--- src/rtl/alu_regbank_seq_pkg.sv ---
// Shared definitions for the sequenced ALU / register-bank block.
//   mode_e   : 2-bit operation class (step, ALU, bus move, NOP)
//   func_e   : 3-bit ALU function code, meaningful in ALU mode only
//   state_e  : 4-state operation sequencer
//   FLAG_*   : bit positions inside the {C,V,N,Z} flag vector
//   sel_width: width of a register index, never below 1
package alu_regbank_seq_pkg;

   typedef enum logic [1:0] {
      MODE_STEP = 2'b00,
      MODE_ALU  = 2'b01,
      MODE_MOVE = 2'b10,
      MODE_NOP  = 2'b11
   } mode_e;

   typedef enum logic [2:0] {
      FUNC_ADD = 3'b000,
      FUNC_SUB = 3'b001,
      FUNC_AND = 3'b010,
      FUNC_OR  = 3'b011,
      FUNC_XOR = 3'b100,
      FUNC_NOT = 3'b101,
      FUNC_SHL = 3'b110,
      FUNC_SHR = 3'b111
   } func_e;

   typedef enum logic [1:0] {
      ST_IDLE  = 2'b00,
      ST_FETCH = 2'b01,
      ST_EXEC  = 2'b10,
      ST_DONE  = 2'b11
   } state_e;

   localparam int FLAG_Z = 0;
   localparam int FLAG_N = 1;
   localparam int FLAG_V = 2;
   localparam int FLAG_C = 3;

   function automatic int sel_width(input int n);
      return (n > 1) ? $clog2(n) : 1;
   endfunction

endpackage

--- src/rtl/alu_regbank_seq_alu_nb.sv ---
// Combinational WIDTH-bit ALU.
//   op_a, op_b : operands
//   func       : operation select
//   res        : result, truncated to WIDTH bits
//   c          : carry (ADD), borrow (SUB), shifted-out bit (SHL/SHR), else 0
//   v          : signed overflow for ADD/SUB, else 0
module alu_nb
   import alu_regbank_seq_pkg::*;
#(
   parameter int WIDTH = 4
) (
   input  logic [WIDTH-1:0] op_a,
   input  logic [WIDTH-1:0] op_b,
   input  func_e            func,
   output logic [WIDTH-1:0] res,
   output logic             c,
   output logic             v
);

   // Extra top bit holds the carry out of an add or the borrow out of a subtract.
   logic [WIDTH:0] wide;

   always_comb begin
      // NOTE: every output gets a default first so no path through the case infers a latch.
      wide = '0;
      res  = '0;
      c    = 1'b0;
      v    = 1'b0;
      case (func)
         FUNC_ADD: begin
            wide = {1'b0, op_a} + {1'b0, op_b};
            res  = wide[WIDTH-1:0];
            c    = wide[WIDTH];
            v    = (op_a[WIDTH-1] == op_b[WIDTH-1]) && (res[WIDTH-1] != op_a[WIDTH-1]);
         end
         FUNC_SUB: begin
            wide = {1'b0, op_a} - {1'b0, op_b};
            res  = wide[WIDTH-1:0];
            c    = wide[WIDTH];
            v    = (op_a[WIDTH-1] != op_b[WIDTH-1]) && (res[WIDTH-1] != op_a[WIDTH-1]);
         end
         FUNC_AND: res = op_a & op_b;
         FUNC_OR:  res = op_a | op_b;
         FUNC_XOR: res = op_a ^ op_b;
         FUNC_NOT: res = ~op_a;
         FUNC_SHL: begin
            res = op_a << 1;
            c   = op_a[WIDTH-1];
         end
         FUNC_SHR: begin
            res = op_a >> 1;
            c   = op_a[0];
         end
         default: res = '0;
      endcase
   end

endmodule

--- src/rtl/alu_regbank_seq.sv ---
// Register bank with a button-sequenced ALU.
//   clk, rst   : clock, asynchronous active-high reset
//   go         : debounced button level; a rising edge in IDLE starts one op
//   mode, func : operation class and ALU function
//   dir        : step direction (0 = +1, 1 = -1)
//   src_a/src_b/dst : operand and destination register indices
//   rd_sel, rd_data : combinational display read port
//   regs_flat  : {R(NREG-1),...,R0}
//   flags      : {C,V,N,Z}
//   busy, done : busy in FETCH/EXEC/DONE, done pulses for one cycle in DONE
module alu_regbank_seq
   import alu_regbank_seq_pkg::*;
#(
   parameter  int WIDTH = 4,
   parameter  int NREG  = 4,
   localparam int SEL_W = sel_width(NREG)
) (
   input  logic                  clk,
   input  logic                  rst,
   input  logic                  go,
   input  logic [1:0]            mode,
   input  logic [2:0]            func,
   input  logic                  dir,
   input  logic [SEL_W-1:0]      src_a,
   input  logic [SEL_W-1:0]      src_b,
   input  logic [SEL_W-1:0]      dst,
   input  logic [SEL_W-1:0]      rd_sel,
   output logic [WIDTH-1:0]      rd_data,
   output logic [NREG*WIDTH-1:0] regs_flat,
   output logic [3:0]            flags,
   output logic                  busy,
   output logic                  done
);

   state_e           state;
   logic             go_prev;
   mode_e            mode_q;
   func_e            func_q;
   logic             dir_q;
   logic [SEL_W-1:0] dst_q;
   logic [WIDTH-1:0] op_a_q;
   logic [WIDTH-1:0] op_b_q;
   logic [WIDTH-1:0] regs [NREG];

   logic             start;
   logic [WIDTH-1:0] alu_b;
   func_e            alu_func;
   logic [WIDTH-1:0] alu_res;
   logic             alu_c;
   logic             alu_v;
   logic [WIDTH-1:0] res;
   logic             res_c;
   logic             res_v;

   // go_prev resets high so a button held through reset release is not an edge.
   assign start = go && !go_prev && (state == ST_IDLE);

   // Step mode is an ADD/SUB of the constant 1.
   assign alu_b    = (mode_q == MODE_STEP) ? WIDTH'(1) : op_b_q;
   assign alu_func = (mode_q == MODE_STEP) ? (dir_q ? FUNC_SUB : FUNC_ADD) : func_q;

   alu_nb #(.WIDTH(WIDTH)) u_alu (
      .op_a (op_a_q),
      .op_b (alu_b),
      .func (alu_func),
      .res  (alu_res),
      .c    (alu_c),
      .v    (alu_v)
   );

   // Bus move bypasses the ALU and clears C and V.
   always_comb begin
      res   = alu_res;
      res_c = alu_c;
      res_v = alu_v;
      if (mode_q == MODE_MOVE) begin
         res   = op_a_q;
         res_c = 1'b0;
         res_v = 1'b0;
      end
   end

   // Out-of-range indices (non power-of-two NREG) read as zero.
   assign rd_data = (int'(rd_sel) < NREG) ? regs[rd_sel] : '0;

   for (genvar g = 0; g < NREG; g++) begin : g_flat
      assign regs_flat[g*WIDTH +: WIDTH] = regs[g];
   end

   always_ff @(posedge clk or posedge rst) begin
      if (rst) begin
         state   <= ST_IDLE;
         go_prev <= 1'b1;
         busy    <= 1'b0;
         done    <= 1'b0;
         mode_q  <= MODE_STEP;
         func_q  <= FUNC_ADD;
         dir_q   <= 1'b0;
         dst_q   <= '0;
         op_a_q  <= '0;
         op_b_q  <= '0;
         flags   <= '0;
         // NOTE: the register bank is reset on purpose: the display must show zeros after reset
         // and an aborted operation must leave nothing behind.
         for (int i = 0; i < NREG; i++) regs[i] <= '0;
      end else begin
         // NOTE: non-blocking assignments so every branch sees pre-edge state.
         go_prev <= go;
         done    <= 1'b0;
         case (state)
            ST_IDLE: begin
               if (start) begin
                  state <= ST_FETCH;
                  busy  <= 1'b1;
               end
            end
            ST_FETCH: begin
               mode_q <= mode_e'(mode);
               func_q <= func_e'(func);
               dir_q  <= dir;
               dst_q  <= dst;
               op_a_q <= (int'(src_a) < NREG) ? regs[src_a] : '0;
               op_b_q <= (int'(src_b) < NREG) ? regs[src_b] : '0;
               state  <= ST_EXEC;
            end
            ST_EXEC: begin
               if (mode_q != MODE_NOP) begin
                  if (int'(dst_q) < NREG) regs[dst_q] <= res;
                  flags[FLAG_C] <= res_c;
                  flags[FLAG_V] <= res_v;
                  flags[FLAG_N] <= res[WIDTH-1];
                  flags[FLAG_Z] <= (res == '0);
               end
               state <= ST_DONE;
               done  <= 1'b1;
            end
            ST_DONE: begin
               state <= ST_IDLE;
               busy  <= 1'b0;
            end
            default: state <= ST_IDLE;
         endcase
      end
   end

endmodule

--- config.mk ---
export PLATFORM = ihp-sg13g2
export DESIGN_NAME = alu_regbank_seq
export DESIGN_NICKNAME = d
export VERILOG_FILES = /design/src/rtl/alu_regbank_seq_pkg.sv /design/src/rtl/alu_regbank_seq_alu_nb.sv /design/src/rtl/alu_regbank_seq.sv
export SDC_FILE = /design/constraint.sdc
export NUM_CORES = 1
export LEC_CHECK = 0
export ABC_CLOCK_PERIOD_IN_PS = 1630
export BUFFER_PORTS_ARGS = -buffer_cell sg13g2_buf_2
export CAP_MARGIN = 20
export CORE_ASPECT_RATIO = 0.75
export CORE_MARGIN = 20
export CORE_UTILIZATION = 45
export CTS_CLUSTER_SIZE = 5
export DETAILED_ROUTE_END_ITERATION = 12
export MAX_ROUTING_LAYER = Metal4
export PLACE_DENSITY = 0.66
export SYNTH_ARGS = -nofsm -noshare
export SYNTH_HDL_FRONTEND = slang
export SYNTH_SLANG_ARGS = --single-unit
export TNS_END_PERCENT = 1
--- constraint.sdc ---
create_clock -name clk -period 1.63 [get_ports clk]
set_input_delay 0.0815 -clock clk [delete_from_list [all_inputs] [get_ports clk]]
set_output_delay 0.0815 -clock clk [all_outputs]
set_load 0.02 [all_outputs]
==> impl_metrics.py <==
metrics = {
    "finish": {
        "area_growth_pct": 12.5,
        "n_antenna_cell": 0,
        "fin_util_pct": 53.3,
        "fillers": 599,
        "design_area_mm2": 0.00563,
        "instances_no_fill": 383,
        "drive_above_1_share_pct": 17.2,
        "layout.nets": 395,
    },
    "grt": {
        "antenna_found_initial": 0,
        "grt-ovfl-total": 0,
        "grt_pass1_vias": 2621,
        "grt_pass1_wl_mm": 16.5,
        "grt_usage_pct": 9.30,
        "grt_max_degree": 9,
    },
    "clock_tree": {
        "cts_root_buffer": "buf_4",
        "tritoncts": "done",
        "clkLatencyLatePin_ns": 0.23,
        "cts_sinks": 41,
        "cts_buffer_depth": 2,
        "clk_pin_slew_worst_paths_ns": 0.05,
        "h-tree-depth": 3,
        "cts_inserted_buffers": 9,
    },
    "critical_path": {
        "required_ns": 1.74,
        "startpoint_type": "flip-flop",
        "critPathMostFrequentCell": "o21ai_1",
        "worstPathArrival_ns": 1.68,
        "critPathKind": "reg -> reg",
        "worst_path_max_delay_cell": "dfrbpq_2",
        "critical-path-max-stage-delay_ns": 0.23,
        "cp_cell_sequence": "o21ai_1 > buf_2 > a21o_2 > and4_2 > nor3_1 > o21ai_1 > nand2_1 > mux2_1",
        "crit_path_end_kind": "flip-flop",
        "cp_max_fo": 7,
    },
    "yosys": {
        "synth_common_cells": "41 x dfrbpq_1, 41 x o21ai_1, 31 x nand2_1",
        "synthMuxAreaShare_pct": 16.4,
        "ys_seq_elements": 41,
        "yosysTopAreaCellShare_pct": 40.1,
        "syn_inst": 302,
        "synthFlopType": "dfrbpq_1",
        "synth_area_mm2": 0.00501,
        "synth_top_cell_by_area": "dfrbpq_1",
        "synthTopCellsByArea": "dfrbpq_1 40%, mux4_1 9.1%, o21ai_1 7.4%",
        "synth_comb_area_leader": "simple AND/OR/NAND/NOR gates",
        "yosysWarnings": 1,
        "postSynthAreaPerCell_um2": 16.6,
        "synthXorXnorAreaFrac_pct": 0.580,
        "syn_nets": 319,
        "seq_area_frac_synth_pct": 40.1,
        "synthSimpleGateAreaFrac_pct": 19.7,
        "synth_cell_types": 38,
        "synth_compound_area_share_pct": 16.0,
    },
    "power": {
        "design_power_total_w": 0.00541,
        "p_leak_nw": 337,
        "p_sw_share_pct": 37.8,
        "combPwrFrac_pct": 47.5,
        "peakVddDrop_mv": 13.3,
        "seq_power_share_pct": 44.1,
        "power_density_mw_per_mm2": 960,
        "p_switching_w": 0.00205,
        "clkPwrFrac_pct": 8.4,
        "intPower_w": 0.00336,
    },
    "routing": {
        "drc": 0,
        "wl_metal2_mm": 4.96,
        "drt_pass1_iterations": 4,
        "ant_nets": 0,
        "routed_wl_mm": 10.5,
        "wl_metal4_um": 320,
        "vias": 2537,
        "route.metal3.wl_mm": 5.26,
        "wire_per_inst_um": 27.5,
        "first_iter_violations": 166,
        "avgViaCountPerCell": 6.62,
        "top_layer_used": "Metal4",
    },
    "sta": {
        "drv_slew": 0,
        "fmax_ghz": 0.636,
        "fin_skew_ns": 0.00747,
        "tightest_slew_ns": 0.354,
        "setup_viol": 0,
        "post-route-min-period_ns": 1.57,
        "hold_violations": 0,
        "relSlewSlack_pct": 85.9,
        "period_share_pct": 96.4,
        "drv_fanout": 0,
    },
    "floorplan": {
        "die_w_um": 162,
        "pin_count": 43,
        "die_y_um": 131,
        "die-area_mm2": 0.0213,
        "initial_utilization_pct": 47.4,
        "coreArea_mm2": 0.0106,
        "tapCellCount": 0,
        "row_count": 23,
    },
    "placement": {
        "dp.final_hpwl_mm": 8.42,
        "gp_congestion": 0.649,
        "io_buffer_count": 42,
        "dp.cells": 361,
        "postPlaceCellArea_mm2": 0.00540,
    },
    "run": {
        "maxCapViolCount": 0,
    },
    "outcome": {
        "status": "finished clean",
    },
    "hold_path": {
        "hold_class": "in -> reg",
    },
}
## metrics by stage
step	TNS, ns	hold slack, ns	worst slack [ns]
global placement	0	0.202	0.126
detailed placement	0	0.202	0.0399
global route	-0.115	0.00647	-0.0265
finish	0	0.00806	0.0579
floorplan	0	0.132	0.143
CTS	0	0.000386	0.0202
## kinds of logic after synthesis
family	count (synthesis)
compound gates	77
mux	32
xor+xnor	2
buf+inv	38
flops	41
simple gates	112
## worst max-delay path, delay by kind of cell, from the launching register on
family	cells	cell delay, ns
multiplexers	1	0.16
buffers and inverters	1	0.14
AO/OA/AOI/OAI	3	0.48
flip-flops	1	0.23
AND/OR/NAND/NOR	3	0.44
## sequential cells by signal (all words and copies together), names as in the netlist, 2 cells and up
| register | flops |
|---|---|
| flags | 4 |
| func_q | 3 |
| state | 2 |
| mode_q | 2 |
| dst_q | 2 |
| op_a_q | 4 |
| op_b_q | 4 |
| regs_flat | 16 |
## layout by cell type (no fill, tap or decap), types with 4 or more instances in the layout
master     n
buf_2     45
o21ai_1   41
buf_1     41
dfrbpq_1  39
nand2_1   31
inv_1     22
mux2_1    19
nor2_1    18
nor3_1    15
a221oi_1  12
a21oi_1   12
mux4_1    12
nand2b_1  10
buf_4      9
or2_1      7
nand3_1    6
a22oi_1    5
a21o_1     5
nand3b_1   4
## per-layer routing
metal	vias to the layer above	track usage [%]
Metal1	1291	-
Metal2	1188	14.8
Metal3	58	12.1
Metal4	0	0.128
Metal5	-	-
## cell type report
cell class	instances	area, um2	area share [%]
Clock buffer	9	131	2.32
Inverter	16	88.9	1.58
Clock inverter	7	38.1	0.677
Sequential cell	41	2010	35.7
Timing Repair Buffer	87	722	12.8
Multi-Input combinational cell	223	2640	46.9
## final timing paths
path | startpoint | end | slack (ns) | cells after the start
max | mode_q[1] | regs_flat[6] | 0.06 | 8
min | func[1] | func_q[1] | 0.008 | 3
max reg2reg | mode_q[1] | regs_flat[6] | 0.06 | 8
min reg2reg | flags[2] | flags[2] | 0.29 | 2
max in group asynchronous | rst | regs_flat[9] | 0.93 | 4
min in group asynchronous | rst | go_prev | 0.13 | 2
## power by group through the flow
stage	combinational (W)	sequential (W)	clock (W)
2_1_floorplan	0.00181	0.00237	0
3_3_place_gp	0.00248	0.00238	0
3_5_place_dp	0.00248	0.00239	0
4_1_cts	0.00249	0.00238	0.000473
5_1_grt	0.00280	0.00244	0.000498
6_report	0.00257	0.00238	0.000456
## repair_timing
item	4_1_cts	5_1_grt
endpoints found under the hold margin	1	0
hold buffers	1	0
resized for setup	0	2
setup buffers	0	5
setup endpoints to repair	0	14
Power figures use the tool's default switching activity.
